==> config.mk <==
export PLATFORM = ihp-sg13g2
export DESIGN_NAME = ones_mod4_arbiter
export DESIGN_NICKNAME = d
export VERILOG_FILES = /design/src/rtl/ones_mod4_arbiter_pkg.sv /design/src/rtl/ones_mod4_arbiter_core.sv /design/src/rtl/ones_mod4_arbiter.sv
export SDC_FILE = /design/constraint.sdc
export NUM_CORES = 1
export LEC_CHECK = 0
export BUFFER_PORTS_ARGS = -buffer_cell sg13g2_buf_1
export CAP_MARGIN = 20
export CORE_ASPECT_RATIO = 1.4
export CORE_MARGIN = 25
export CORE_UTILIZATION = 28
export DETAILED_ROUTE_END_ITERATION = 16
export GPL_TIMING_DRIVEN = 0
export PLACE_DENSITY = 0.45
export SLEW_MARGIN = 20
export SYNTH_ARGS = -nofsm -noshare
export SYNTH_HDL_FRONTEND = slang
export SYNTH_SLANG_ARGS = --single-unit
==> constraint.sdc <==
create_clock -name clk -period 0.9 [get_ports clk]
set_clock_uncertainty 0.1 [all_clocks]
set_input_delay 0 -clock clk [delete_from_list [all_inputs] [get_ports clk]]
set_output_delay 0 -clock clk [all_outputs]
set_load 0.02 [all_outputs]
==> src/rtl/ones_mod4_arbiter_pkg.sv <==
// ---------------------------------------------------------------------------
// ones_mod4_pkg
//   Shared constants for the ones-count-mod-4 arbiter slice.
//   - FSM state encodings for the top-level controller (legacy 2-bit codes).
//   - MOD / COUNT_W describe the modulus of the serial ones counter.
//   - is_multiple() turns a residue into the "multiple of MOD" detection flag.
// ---------------------------------------------------------------------------
package ones_mod4_pkg;

  // Controller states. Kept as plain 2-bit constants so the encoding is
  // identical to older blocks that decode the state bus directly.
  localparam logic [1:0] ST_IDLE  = 2'd0;
  localparam logic [1:0] ST_SHIFT = 2'd1;
  localparam logic [1:0] ST_DONE  = 2'd2;

  // Modulus of the ones counter and the width needed to hold a residue.
  localparam int MOD     = 4;
  localparam int COUNT_W = $clog2(MOD);

  // A residue of zero means the ones count is a multiple of MOD
  // (an all-zero word counts as a multiple).
  function automatic logic is_multiple(input logic [COUNT_W-1:0] residue);
    return (residue == '0);
  endfunction

endpackage

==> src/rtl/ones_mod4_arbiter_core.sv <==
// ---------------------------------------------------------------------------
// ones_mod4_core
//   Serial ones counter modulo 4. One input bit per enabled cycle; the
//   counter advances only when en and din are both high. clr wins over en so
//   a new job can be started in the same cycle the previous one is abandoned.
//
// Ports
//   clk    in   1  clock, all state on posedge
//   reset  in   1  synchronous active-high reset, clears the count
//   clr    in   1  clear count to 0 (priority over en)
//   en     in   1  consume din this cycle
//   din    in   1  serial data bit
//   count  out  2  ones seen since last clear/reset, modulo 4
// ---------------------------------------------------------------------------
module ones_mod4_core
  import ones_mod4_pkg::*;
(
  input  logic               clk,
  input  logic               reset,
  input  logic               clr,
  input  logic               en,
  input  logic               din,
  output logic [COUNT_W-1:0] count
);

  logic [COUNT_W-1:0] count_reg;
  logic [COUNT_W-1:0] count_next;

  // Natural wrap of the 2-bit register gives the mod-4 behaviour.
  always_comb begin
    count_next = count_reg;
    if (clr) begin
      count_next = '0;
    end else if (en && din) begin
      count_next = count_reg + COUNT_W'(1);
    end
  end

  always_ff @(posedge clk) begin
    if (reset) begin
      count_reg <= '0;
    end else begin
      count_reg <= count_next;
    end
  end

  assign count = count_reg;

endmodule

==> src/rtl/ones_mod4_arbiter.sv <==
// ---------------------------------------------------------------------------
// ones_mod4_arbiter
//   Shares one serial ones-count-mod-4 checker between two requesters that
//   each present a parallel WIDTH-bit word. A round-robin arbiter picks one
//   requester in IDLE, the word is latched and shifted LSB-first into the
//   counter core, and the residue is offered on a valid/ready result port.
//
//   Timeline for a word accepted at cycle T:
//     T          : IDLE, reqN_ready high, word/id latched, core cleared
//     T+1..T+W   : SHIFT, one bit per cycle into the core
//     T+W+1      : DONE, res_valid high until res_ready
//
// Parameters
//   WIDTH         bits per request word (>= 1)
//
// Ports
//   clk           in   1      clock, all state on posedge
//   reset         in   1      synchronous active-high reset
//   req0_valid    in   1      requester 0 has a word
//   req0_data     in   WIDTH  requester 0 word, sampled on its accept cycle
//   req0_ready    out  1      requester 0 word accepted this cycle
//   req1_valid    in   1      requester 1 has a word
//   req1_data     in   WIDTH  requester 1 word, sampled on its accept cycle
//   req1_ready    out  1      requester 1 word accepted this cycle
//   res_valid     out  1      result available (DONE)
//   res_ready     in   1      consumer takes the result
//   res_detected  out  1      ones count is a multiple of 4 (incl. 0)
//   res_count     out  2      ones count mod 4
//   res_id        out  1      requester that owns the result
//   busy          out  1      high whenever the controller is not IDLE
// ---------------------------------------------------------------------------
module ones_mod4_arbiter
  import ones_mod4_pkg::*;
#(
  parameter int WIDTH = 8
) (
  input  logic               clk,
  input  logic               reset,
  input  logic               req0_valid,
  input  logic [WIDTH-1:0]   req0_data,
  output logic               req0_ready,
  input  logic               req1_valid,
  input  logic [WIDTH-1:0]   req1_data,
  output logic               req1_ready,
  output logic               res_valid,
  input  logic               res_ready,
  output logic               res_detected,
  output logic [COUNT_W-1:0] res_count,
  output logic               res_id,
  output logic               busy
);

  localparam int NUM_REQ = 2;
  localparam int CNT_W   = $clog2(WIDTH + 1);

  // Value of the bit counter during the final shift cycle.
  localparam logic [CNT_W-1:0] LAST_BIT = CNT_W'(WIDTH - 1);

  // -------------------------------------------------------------------------
  // State
  // -------------------------------------------------------------------------
  logic [1:0]         state_reg,        state_next;
  logic               rr_ptr_reg,       rr_ptr_next;
  logic [WIDTH-1:0]   shreg_reg,        shreg_next;
  logic [CNT_W-1:0]   bitcnt_reg,       bitcnt_next;
  logic               id_reg,           id_next;

  // Last delivered result, shown on res_* while not in DONE.
  logic [COUNT_W-1:0] res_count_reg,    res_count_next;
  logic               res_detected_reg, res_detected_next;
  logic               res_id_reg,       res_id_next;

  // -------------------------------------------------------------------------
  // Request side: gather the two requesters into vectors so the grant and
  // ready logic is written once per requester.
  // -------------------------------------------------------------------------
  logic [NUM_REQ-1:0] req_valid;
  logic [NUM_REQ-1:0] req_ready;
  logic [WIDTH-1:0]   req_data [NUM_REQ];

  assign req_valid   = {req1_valid, req0_valid};
  assign req_data[0] = req0_data;
  assign req_data[1] = req1_data;

  logic any_valid;
  logic grant_id;
  logic accept;

  assign any_valid = |req_valid;

  // Round robin: the pointed-to requester wins if it is asking, otherwise
  // the other one gets the slot. Only meaningful when any_valid is high.
  assign grant_id = req_valid[rr_ptr_reg] ? rr_ptr_reg : ~rr_ptr_reg;

  // Ready is gated by reset so no handshake is reported on a cycle whose
  // accept would be discarded by the reset.
  assign accept = (state_reg == ST_IDLE) && any_valid && !reset;

  for (genvar gi = 0; gi < NUM_REQ; gi++) begin : g_ready
    assign req_ready[gi] = accept && (grant_id == 1'(gi));
  end

  assign req0_ready = req_ready[0];
  assign req1_ready = req_ready[1];

  // -------------------------------------------------------------------------
  // Counter core: cleared on accept, fed one bit per SHIFT cycle.
  // -------------------------------------------------------------------------
  logic               core_en;
  logic [COUNT_W-1:0] core_count;

  assign core_en = (state_reg == ST_SHIFT);

  ones_mod4_core u_core (
    .clk   (clk),
    .reset (reset),
    .clr   (accept),
    .en    (core_en),
    .din   (shreg_reg[0]),
    .count (core_count)
  );

  // -------------------------------------------------------------------------
  // Controller
  // -------------------------------------------------------------------------
  always_comb begin
    state_next  = state_reg;
    rr_ptr_next = rr_ptr_reg;
    shreg_next  = shreg_reg;
    bitcnt_next = bitcnt_reg;
    id_next     = id_reg;

    case (state_reg)
      ST_IDLE: begin
        if (accept) begin
          shreg_next  = req_data[grant_id];
          bitcnt_next = '0;
          id_next     = grant_id;
          state_next  = ST_SHIFT;
        end
      end

      ST_SHIFT: begin
        shreg_next  = shreg_reg >> 1;
        bitcnt_next = bitcnt_reg + CNT_W'(1);
        if (bitcnt_reg == LAST_BIT) begin
          state_next = ST_DONE;
        end
      end

      ST_DONE: begin
        if (res_ready) begin
          // The requester just served goes to the back of the line.
          rr_ptr_next = ~id_reg;
          state_next  = ST_IDLE;
        end
      end

      default: begin
        state_next = ST_IDLE;
      end
    endcase
  end

  // Result holding registers track the live result while in DONE so that,
  // once the controller leaves DONE, res_* keep showing the last result even
  // though the core and id register move on with the next job.
  always_comb begin
    res_count_next    = res_count_reg;
    res_detected_next = res_detected_reg;
    res_id_next       = res_id_reg;
    if (state_reg == ST_DONE) begin
      res_count_next    = core_count;
      res_detected_next = is_multiple(core_count);
      res_id_next       = id_reg;
    end
  end

  always_ff @(posedge clk) begin
    if (reset) begin
      state_reg        <= ST_IDLE;
      rr_ptr_reg       <= 1'b0;
      shreg_reg        <= '0;
      bitcnt_reg       <= '0;
      id_reg           <= 1'b0;
      res_count_reg    <= '0;
      res_detected_reg <= 1'b0;
      res_id_reg       <= 1'b0;
    end else begin
      state_reg        <= state_next;
      rr_ptr_reg       <= rr_ptr_next;
      shreg_reg        <= shreg_next;
      bitcnt_reg       <= bitcnt_next;
      id_reg           <= id_next;
      res_count_reg    <= res_count_next;
      res_detected_reg <= res_detected_next;
      res_id_reg       <= res_id_next;
    end
  end

  // -------------------------------------------------------------------------
  // Outputs
  // -------------------------------------------------------------------------
  // In DONE the live core value is presented directly so the result is
  // visible in the very first DONE cycle; elsewhere the held copy is shown.
  assign res_valid    = (state_reg == ST_DONE);
  assign res_count    = res_valid ? core_count              : res_count_reg;
  assign res_detected = res_valid ? is_multiple(core_count) : res_detected_reg;
  assign res_id       = res_valid ? id_reg                  : res_id_reg;
  assign busy         = (state_reg != ST_IDLE);

endmodule

### Word-level counts from Yosys, hierarchy flattened

Cells that the tools add are included.

| word-level totals | value |
|---|---|
| output and inout port bits | 8 |
| latch bits | 0 |
| logic and storage cells | 56 |
| bits in registers | 22 |
| memories kept | 0 |
| input port bits | 21 |
| RAM bits | 0 |
| memory bits (read-only) | 0 |

| cells by class | value |
|---|---|
| mux-type cells | 17 |
| shift-type cells | 0 |
| equal/unequal tests | 6 |
| multipliers | 0 |
| bitwise gates (word level) | 4 |
| add/subtract/negate cells | 2 |
| reductions and logical operators | 16 |
| order comparisons | 2 |
| divide/modulo/power cells | 0 |

Operator list:

| kind | number |
|---|---|
| 8-bit 2-to-1 mux | 4 |
| 8-bit one-hot mux with 2 select lines | 1 |
| 2-bit 2-to-1 mux | 4 |
| 4-bit one-hot mux with 2 select lines | 1 |
| 2-bit one-hot mux with 3 select lines | 1 |
| 2-bit AND reduction | 3 |
| 1-bit logical AND | 5 |
| 1-bit 2-to-1 mux | 5 |
| 4-bit by 1-bit adder with 4-bit output, second input constant | 1 |
| 4-bit by 3-bit == test with 1-bit output, second input constant | 1 |
| 2-bit zero test | 2 |
| 4-bit 2-to-1 mux | 1 |
| 2-bit inequality test, second input constant | 2 |
| 2-bit nonzero test | 2 |
| 2-bit OR reduction | 2 |
| 1-bit NOT | 3 |
| 3-bit AND reduction | 1 |
| 2-bit by 1-bit adder with 2-bit output, second input constant | 1 |
| 2-bit by 1-bit == test with 1-bit output, second input constant | 1 |
| 2-bit == test, second input constant | 1 |
| 2-bit >= comparator, second input constant | 1 |
| 1-bit by 2-bit < comparator with 1-bit output, second input constant | 1 |
| 2-bit by 1-bit inequality test with 1-bit output, second input constant | 1 |
| 1-bit NOT with 2-bit output | 1 |
| 1-bit zero test | 1 |

### Depth between registers and ports, before layout

Gate-level depths: netlist of run 1.

| depth | value |
|---|---|
| word-level depth | 9 |
| depth in mapped cells | 5 |
| depth with buffers taken out | 4 |

### Modules after synthesis

A second synthesis of run 1 with hierarchy kept.

| unflattened totals | value |
|---|---|
| cell total of the unflattened synthesis | 133 |
| area, all modules | 2209.8 um^2 |

By module, submodules not included:

| module | area each (um^2) | instances | seq. area each (um^2) | cells each |
|---|---|---|---|---|
| ones_mod4_arbiter | 2033.8 | 1 | 979.8 | 124 |
| ones_mod4_core | 176.0 | 1 | 98.0 | 9 |

### Worst setup path before layout of run 1

No wires, ideal clock.

| path | value |
|---|---|
| kind | register to register |
| start | reg state_reg[1] |
| end | reg res_count_reg[0] |
| path slack | -124 ps |
| cell stages (with the launch flop) | 5 |
| arrival | 801 ps |
| clock period less this slack | 1024 ps |
| path buffers | 1 |
| library setup time | 122 ps |
| required time | 678 ps |
| path through | dfrbpq_1 > nor2b_1 > buf_2 > mux2_1 > nor2b_1 |

| on the way | value |
|---|---|
| longest elaborated chain between the ends | 2 |

RTL lines:

| what | line | text |
|---|---|---|
| from (decl) | ones_mod4_arbiter.sv:62 | `logic [1:0] state_reg, state_next;` |
| from (signal assigned) | ones_mod4_arbiter.sv:190 | `state_reg <= state_next;` |
| 2-bit == test | - |  |
| via res_valid | ones_mod4_arbiter.sv:45 | `output logic res_valid,` |
| 2-bit 2-to-1 mux | - |  |
| via res_count[0] | ones_mod4_arbiter.sv:48 | `output logic [COUNT_W-1:0] res_count,` |
| to (signal assigned) | ones_mod4_arbiter.sv:195 | `res_count_reg <= res_count_next;` |
| to (decl) | ones_mod4_arbiter.sv:69 | `logic [COUNT_W-1:0] res_count_reg, res_count_next;` |

The timed path passes the listed nets, and every way through them passes these cells.
A chain may end at the register's enable or synchronous reset.

### Worst setup path after layout of run 1

| path | value |
|---|---|
| start | reg state_reg[0] |
| end | out res_id |

| on the way | value |
|---|---|
| longest elaborated chain between the ends | 2 |

RTL lines:

| what | line | text |
|---|---|---|
| 2-bit == test | ones_mod4_arbiter.sv:206 | `assign res_valid = (state_reg == ST_DONE);` |
| 1-bit 2-to-1 mux | ones_mod4_arbiter.sv:209 | `assign res_id = res_valid ? id_reg : res_id_reg;` |
| to (decl) | ones_mod4_arbiter.sv:49 | `output logic res_id,` |

Every way passes these cells.

==> results of run 1 <==
## worst max-delay path: cells and delay by family, from the launching register on
| family | cells | cell delay (ns) |
|---|---|---|
| buf+inv | 3 | 0.29 |
| flops | 1 | 0.21 |
| mux | 1 | 0.20 |
| simple gates | 1 | 0.06 |
## per-stage QoR
step / instance area [um2] / hold WS, ns / util
global placement: 2680 / 0.0815 / 0.332
finish: 3570 / 0.0240 / 0.442
floorplan: 2480 / 0.0399 / -
detailed placement: 2720 / 0.0870 / 0.336
CTS: 3410 / 0.00602 / 0.423
global route: 3570 / 0.0232 / 0.442
## cell type report
type	count	share of cell area
Multi-Input combinational cell	110	0.330
Sequential cell	22	0.303
Timing Repair Buffer	73	0.255
Tie cell	22	0.0447
Buffer	5	0.0234
Clock buffer	6	0.0224
Inverter	12	0.0188
Clock inverter	2	0.00305
## worst paths after layout
kind | endpoint | startpoint
setup / recovery | res_id | state_reg[0]
hold / removal | shreg_reg[6] | req1_data[6]
setup reg to reg | rr_ptr_reg | state_reg[0]
hold reg to reg | shreg_reg[1] | shreg_reg[1]
## what timing repair did
item                                    4_1_cts  5_1_grt
setup buffers                                28        9
endpoints found under the setup margin       29       30
hold endpoints to repair                      8        0
pin swaps                                    18       19
hold buffers                                  7        0
gates resized for setup                      45       24
## layout by cell type, fill, tap and decap left out, drive strengths merged, types with 5 or more instances in the layout
cell / n
nand3: 7
dfrbpq: 22
nand2: 14
nand4: 10
nor2b: 7
mux2: 5
o21ai: 12
a21oi: 10
tiehi: 22
nor2: 11
buf: 77
dlygate4sd3: 7
and2: 5
inv: 14
nand2b: 12
## power groups by stage
| stage | sequential (mW) | clock [mW] | combinational (mW) |
|---|---|---|---|
| floorplan | 1.41 | 0 | 0.156 |
| global placement | 1.42 | 0 | 0.216 |
| detailed placement | 1.42 | 0 | 0.225 |
| CTS | 1.40 | 0.477 | 0.334 |
| global route | 1.41 | 0.510 | 0.395 |
| finish | 1.40 | 0.453 | 0.361 |
## cells in the mapped netlist
master	number
and3_1	1
nor3_2	1
nand3_1	7
nand2_2	1
inv_1	12
and2_1	5
buf_8	1
nor2b_2	1
nor3_1	2
or2_1	2
buf_2	2
nand2b_1	11
a21o_1	2
nor2_1	11
nand4_1	10
a22oi_1	3
tiehi	1
buf_1	1
nand3b_1	1
dfrbpq_1	22
buf_4	2
or3_1	1
or3_2	1
xor2_1	2
a21oi_2	1
nor2b_1	6
or2_2	1
o21ai_1	12
a21oi_1	9
mux2_1	5
nand2b_2	1
nand2_1	13
## cell families (layout without fill, tap and decap cells)
kind of cell           count (synthesis)  after routing  share of synthesized area
multiplexers                           5              5                     0.0392
buffers and inverters                 18             98                     0.0620
XOR/XNOR                               2              2                     0.0126
other                                  1             22                    0.00314
AND/OR/NAND/NOR                       76             76                      0.303
AO/OA/AOI/OAI                         27             27                      0.114
flip-flops                            22             22                      0.466
## layer usage
metal / GRT usage / vias to the layer above
Metal5: 0 / -
Metal3: 0.0557 / 32
Metal1: - / 704
Metal2: 0.106 / 561
Metal4: 0.00406 / 0
==> flow_summary.toml, run 1 <==
[outcome]
status = "complete, but fails checks"
violations = "setup timing"

[die]
initial_core_util = 0.286
dieArea_um2 = 20000
ios = 29
nWellTaps = 0
fp.dieH_um = 158
rows = 28
coreArea_um2 = 8080
fp.dieW_um = 127

[grt]
antenna_found_initial = 0
global_route.overflow_total = 0
grt_pass1_wl_um = 8630
track_usage = 0.0398
grt_max_degree = 9
first_global_vias = 1335

[power_and_ir_drop]
switching_share = 0.185
p_comb_frac = 0.163
power-per-cell-area_nw_per_um2 = 621
switchingPower_uw = 410
power.leakage_nw = 306
p_seq_frac = 0.633
ir_drop_v = 0.00424
clkPwrFrac = 0.204
finalPower_mw = 2.22
intPower_mw = 1.81

[placed_design]
dpl.hpwl_um = 4160
dp_cells = 204
pre_cts_ws_ns = -0.338
gp_congestion = 0.536
place.port_buffers = 27

[final_layout]
largest_register_ffs = 8
multiInputGateArea_um2 = 1180
n_antenna_cell = 0
stdcell_count = 252
drive_above_1_share = 0.282
synthToLayoutAreaGrowth_pct = 54.5
fill_cells = 499
regArea_um2 = 1080
fin_nets = 272

[clocking]
path_clk_slew_ns = 0.05
clk_latency_ns = 0.19
cts_buffers = 5
htree_num_levels = 2
tritoncts = "done"
clock-sinks = 22
cts_root_buffer = "buf_4"
cts_buffer_depth = 2

[yosys]
synth_seq_cells = 22
syn-cell-area_um2 = 2310
synth_top_area_frac = 0.466
synth_area_leaders = "dfrbpq_1 (47%), nand4_1 (4.7%), o21ai_1 (4.7%), nand2b_1 (4.3%), nand2_1 (4.1%)"
synth_area_per_cell_um2 = 15.3
ys_warn_count = 1
yosysUniqueCellTypes = 32
yosysSeqAreaShare = 0.466
synthCells = 151
synth_top_cell_by_area = "dfrbpq_1"

[worst_setup_path]
crit_fanout = 6
startpoint_type = "flop"
setup.worst_path.end_class = "primary output"
worstSetupPathType = "flop to primary output"
r2r_cells = 7
critPathMaxStageDelay_ns = 0.21
cp.arrival_ns = 0.94
cp_slowest_cell = "dfrbpq_2"
crit_chain = "buf_2 -> nor2b_1 -> buf_4 -> mux2_2 -> buf_8"
cp.required_ns = 0.80
ff2ff_setup_slack_ns = -0.11

[routing]
first_pass_iters = 4
routedWlPerCell_um = 22.4
top_layer = "Metal4"
wirelength_um = 5660
wl_metal2_um = 3270
drcViolationCount = 0
wl_metal4_um = 260
num_vias = 1297
ant_nets = 0
vias_per_cell = 5.15
wl_metal3_um = 2130
drt_iter0_markers = 61

[timing]
period_minus_slack_ns = 1.04
setup_violations = 29
rsz0062_at_grt = "true"
hold_violations = 0
tns_ns = -2.45
fmax_mhz = 962
slew_viol_final = 0
slew_headroom = 0.929
drv_fanout = 0
setup_ws_ns = -0.139
worst_pin_slew_ns = 0.177
min_period_over_period = 1.15

[min_path]
holdPathStages = 4
hold_path_class = "primary input to flop"

[run]
maxCapViolCount = 0
Note: power is estimated with default switching activity, not from simulation.
==> run 2: changes to the inputs <==
--- a/config.mk
+++ b/config.mk
@@ -7,12 +7,14 @@
 export LEC_CHECK = 0
 export BUFFER_PORTS_ARGS = -buffer_cell sg13g2_buf_1
 export CAP_MARGIN = 20
+export CELL_PAD_IN_SITES_DETAIL_PLACEMENT = 0
+export CELL_PAD_IN_SITES_GLOBAL_PLACEMENT = 1
 export CORE_ASPECT_RATIO = 1.4
 export CORE_MARGIN = 25
 export CORE_UTILIZATION = 28
 export DETAILED_ROUTE_END_ITERATION = 16
 export GPL_TIMING_DRIVEN = 0
-export PLACE_DENSITY = 0.45
+export PLACE_DENSITY = 0.55
 export SLEW_MARGIN = 20
 export SYNTH_ARGS = -nofsm -noshare
 export SYNTH_HDL_FRONTEND = slang
==> flow_summary.toml, run 2 (synthesized netlist as in run 1, its figures left out) <==
[worst_setup_path]
timing.rr.end = "shreg_reg[4]"
startpoint_type = "flop"
ff2ff_setup_slack_ns = -0.14
crit_fanout = 6
critPathMaxStageDelay_ns = 0.22
cp_num_cells = 6
startpoint = "state_reg[1]"
cp.required_ns = 0.80
worstSetupPathType = "flop to primary output"
r2r-start = "state_reg[0]"
critPathCapture = "req1_ready"
cp.arrival_ns = 0.95
setup.worst_path.end_class = "primary output"
r2r_cells = 8
path_buf_inv = 3
cp_slowest_cell = "dfrbpq_2"
crit_chain = "nand2b_2 -> buf_8 -> buf_16 -> nand2_2 -> a21oi_2 -> buf_8"
crit_path_frequent_cell = "buf_8"
crit_family = "buffers and inverters"

[final_layout]
synthToLayoutAreaGrowth_pct = 52.6
layout_common_cells = "buf_1 (37), tiehi (22), dfrbpq_1 (19)"
multiInputGateArea_um2 = 1170
fill_cells = 544
stdcell_count = 247
n_antenna_cell = 0
drive_above_1_share = 0.287
fin_nets = 268
final_common_cell = "buf_1"
regArea_um2 = 1080
largest_register_ffs = 8
design_area_um2 = 3530

[clocking]
cts_buffers = 5
cts_root_buffer = "buf_4"
tritoncts = "done"
cts_buffer_depth = 2
htree_num_levels = 2
path_clk_slew_ns = 0.05
clock-sinks = 22
clk_latency_ns = 0.19

[die]
fp.dieW_um = 127
fp.dieH_um = 158
initial_core_util = 0.286
rows = 28
coreArea_um2 = 8080
nWellTaps = 0
ios = 29
dieArea_um2 = 20000

[timing]
setup_ws_ns = -0.149
min_period_over_period = 1.17
slew_headroom = 0.924
drv_fanout = 0
worst_pin_slew_ns = 0.190
whs_ns = 0.0213
setup_violations = 26
rsz0062_at_grt = "true"
fmax_mhz = 953
period_minus_slack_ns = 1.05
hold_violations = 0
slew_viol_final = 0

[grt]
use_metal2 = 0.114
use_metal4 = 0.00263
use_metal3 = 0.0590
globalRoute.busiestLayer = "Metal2"
first_global_vias = 1345
track_usage = 0.0420
grt_max_degree = 9
antenna_found_initial = 0
grt_pass1_wl_um = 8980
global_route.overflow_total = 0

[routing]
vias_per_cell = 5.12
wirelength_um = 5830
routedWlPerCell_um = 23.6
wl_metal2_um = 3310
num_vias = 1264
first_pass_iters = 4
wl_metal3_um = 2280
wl_metal4_um = 241
drcViolationCount = 0
ant_nets = 0
drt_iter0_markers = 49

[placed_design]
placedInstanceArea_um2 = 2720
dp_cells = 204
gp_congestion = 0.528
pre_cts_ws_ns = -0.365
dpl.hpwl_um = 4450
place.port_buffers = 27

[outcome]
status = "complete, but fails checks"
violations = "setup timing"

[min_path]
hold_path_class = "primary input to flop"

[power_and_ir_drop]
power.leakage_nw = 301
finalPower_mw = 2.21
ir_drop_v = 0.00445
power-per-cell-area_nw_per_um2 = 626

[run]
maxCapViolCount = 0
[run 2: changes by cell type in the layout (fill, tap and decap cells not counted), moves of 2 or more]
| cell | before | now |
|---|---|---|
| buf_1 | 41 | 37 |
| buf_8 | 15 | 18 |
| dlygate4sd3_1 | 7 | 5 |
| buf_2 | 11 | 9 |
[run 2: how the worst min path moves through the flow]
stage / start / to / cells past startpoint
6_report: req0_data[4] / shreg_reg[4] / 5
5_1_grt: req0_data[4] / shreg_reg[4] / 5
4_1_cts: req1_data[3] / shreg_reg[3] / 5
3_5_place_dp: reset / bitcnt_reg[3] / 2
3_3_place_gp: reset / bitcnt_reg[3] / 2
2_1_floorplan: res_ready / state_reg[1] / 2
[run 2: routing by layer]
metal,share of wire,vias to the layer above
Metal2,0.57,542
Metal4,0.041,0
Metal1,-,699
Metal5,0,-
Metal3,0.39,23
[run 2: through the flow]
stage / TNS (ns) / util
6_report: -2.45 / 0.437
5_1_grt: -4.02 / 0.437
4_1_cts: -3.09 / 0.419
3_5_place_dp: -4.79 / 0.336
3_3_place_gp: -1.54 / 0.332
2_1_floorplan: -0.193 / -
[run 2: layout make-up]
| type | count | area share |
|---|---|---|
| plain buffers | 5 | 0.0262 |
| flip-flops and latches | 22 | 0.307 |
| repair buffers | 69 | 0.246 |
| inverters | 12 | 0.0190 |
| clock buffers | 5 | 0.0206 |
| clock inverters | 2 | 0.00309 |
| tie cells | 22 | 0.0453 |
| multi-input cells | 110 | 0.333 |
[run 2: worst reg2reg max path, stage by stage (launching register included)]
cell and delay [ns]:
dfrbpq_2 0.21, buf_2 0.08, nand2b_2 0.07, buf_8 0.09, buf_16 0.07, buf_8 0.07
nand4_1 0.04, nand3_1 0.08, o21ai_1 0.09
[run 2: what timing repair did]
action / 4_1_cts / 5_1_grt
setup buffers: 26 / 7
pin swaps: 17 / 12
gates resized for setup: 47 / 24
hold buffers: 6 / 0
setup endpoints to repair: 29 / 30
endpoints found under the hold margin: 10 / 0
[run 2: where the power goes]
group | internal, mW | switching, mW
Sequential | 1.38 | 0.0230
Combinational | 0.207 | 0.162
Clock | 0.212 | 0.224
Total | 1.80 | 0.408
==> run 3: changes to the inputs <==
--- a/config.mk
+++ b/config.mk
@@ -13,7 +13,6 @@
 export CORE_MARGIN = 25
 export CORE_UTILIZATION = 28
 export DETAILED_ROUTE_END_ITERATION = 16
-export GPL_TIMING_DRIVEN = 0
 export PLACE_DENSITY = 0.55
 export SLEW_MARGIN = 20
 export SYNTH_ARGS = -nofsm -noshare
==> flow_summary.toml, run 3 (synthesized netlist as in run 1, its figures left out) <==
[grt]
first_global_vias = 1355
global_route.overflow_total = 0
antenna_found_initial = 0
grt_max_degree = 9
grt_pass1_wl_um = 8640
track_usage = 0.0403

[run]
maxCapViolCount = 0

[final_layout]
largest_register_ffs = 8
synthToLayoutAreaGrowth_pct = 53.5
layout_common_cells = "buf_1 (57), tiehi (22), dfrbpq_1 (18)"
drive_above_1_share = 0.247
final_common_cell = "buf_1"
n_antenna_cell = 0
fin_nets = 283

[routing]
wirelength_um = 5550
wl_metal3_um = 2110
ant_nets = 0
wl_metal2_um = 3290
drcViolationCount = 0
wl_metal4_um = 148
drt_iter0_markers = 58
first_pass_iters = 4
num_vias = 1282
vias_per_cell = 4.87
routedWlPerCell_um = 21.1

[min_path]
worstHoldStart = "req0_data[3]"
whs_endpoint = "shreg_reg[3]"
hold_path_class = "primary input to flop"
holdPathStages = 5

[timing]
hold_violations = 0
setup_violations = 27
rsz0062_at_grt = "true"
setup_ws_ns = -0.111
whs_ns = 0.0199
drv_fanout = 0
slew_headroom = 0.931
fmax_mhz = 989
worst_pin_slew_ns = 0.173
slew_viol_final = 0
period_minus_slack_ns = 1.01
min_period_over_period = 1.12

[power_and_ir_drop]
ir_drop_v = 0.00444
power-per-cell-area_nw_per_um2 = 615
power.leakage_nw = 299

[die]
nWellTaps = 0
rows = 28
fp.dieW_um = 127
ios = 29
fp.dieH_um = 158
initial_core_util = 0.286
coreArea_um2 = 8080
dieArea_um2 = 20000

[worst_setup_path]
cp.arrival_ns = 0.91
crit_fanout = 6
ff2ff_setup_slack_ns = -0.09
timing.rr.end = "shreg_reg[2]"
cp.required_ns = 0.80
startpoint_type = "flop"
r2r-start = "rr_ptr_reg"
r2r_cells = 6
setup.worst_path.end_class = "primary output"
worstSetupPathType = "flop to primary output"

[outcome]
status = "complete, but fails checks"
violations = "setup timing"

[placed_design]
place.port_buffers = 28
dpl.hpwl_um = 4410
gp_congestion = 0.526
pre_cts_ws_ns = -0.0927

[clocking]
path_clk_slew_ns = 0.05
cts_buffer_depth = 2
cts_buffers = 5
cts_root_buffer = "buf_4"
clk_latency_ns = 0.19
tritoncts = "done"
clock-sinks = 22
htree_num_levels = 2
## run 3: how the worst max path moves through the flow
stage,start,end,slack [ns],cells past startpoint
global route,state_reg[1],res_id,-0.16,4
detailed placement,rr_ptr_reg,shreg_reg[2],-0.09,5
CTS,rr_ptr_reg,shreg_reg[2],-0.12,6
floorplan,state_reg[1],res_count_reg[0],-0.05,4
global placement,rr_ptr_reg,shreg_reg[0],-0.08,5
finish,state_reg[1],res_detected,-0.11,4
## run 3: metal layers
layer   vias to the layer above  track usage  share of wire
Metal1                      730            -              -
Metal2                      532        0.111           0.59
Metal3                       20       0.0564           0.38
Metal4                        0            0          0.027
Metal5                        -            0              0
## run 3: through the flow
stage	std cells	area, um2	power (mW)	TNS [ns]	util
after floorplan	172	2480	1.57	-0.193	-
after global placement	225	2880	1.66	-0.687	0.357
after detailed placement	225	2880	1.67	-0.858	0.357
after CTS	256	3350	2.17	-1.89	0.414
after global routing	263	3550	2.29	-3.16	0.439
final	263	3550	2.18	-1.61	0.439
## run 3: critical path, stage by stage, from the launching register on
cell and delay (ns):
dfrbpq_2 0.22, nor2b_2 0.13, buf_8 0.09, mux2_2 0.19, buf_8 0.09
## run 3: power breakdown
| part | switching (mW) | total [mW] | internal (mW) |
|---|---|---|---|
| combinational | 0.151 | 0.327 | 0.177 |
| sequential | 0.0218 | 1.40 | 1.38 |
| clock | 0.226 | 0.450 | 0.224 |
| total | 0.399 | 2.18 | 1.78 |
## run 3: cell type report
type                    count  area, um2
tie cells                  22        160
clock inverters             2       10.9
flip-flops and latches     22       1090
multi-input cells         110       1170
fillers                   532       4530
inverters                  12       67.1
clock buffers               6       79.8
repair buffers             89        976
## run 3: repair_timing
action | 4_1_cts | 5_1_grt
setup buffers | 18 | 8
hold buffers | 7 | 0
resized for setup | 26 | 25
endpoints found under the hold margin | 5 | 0
pin swaps | 19 | 15
endpoints found under the setup margin | 29 | 30
gates cloned | 0 | 0
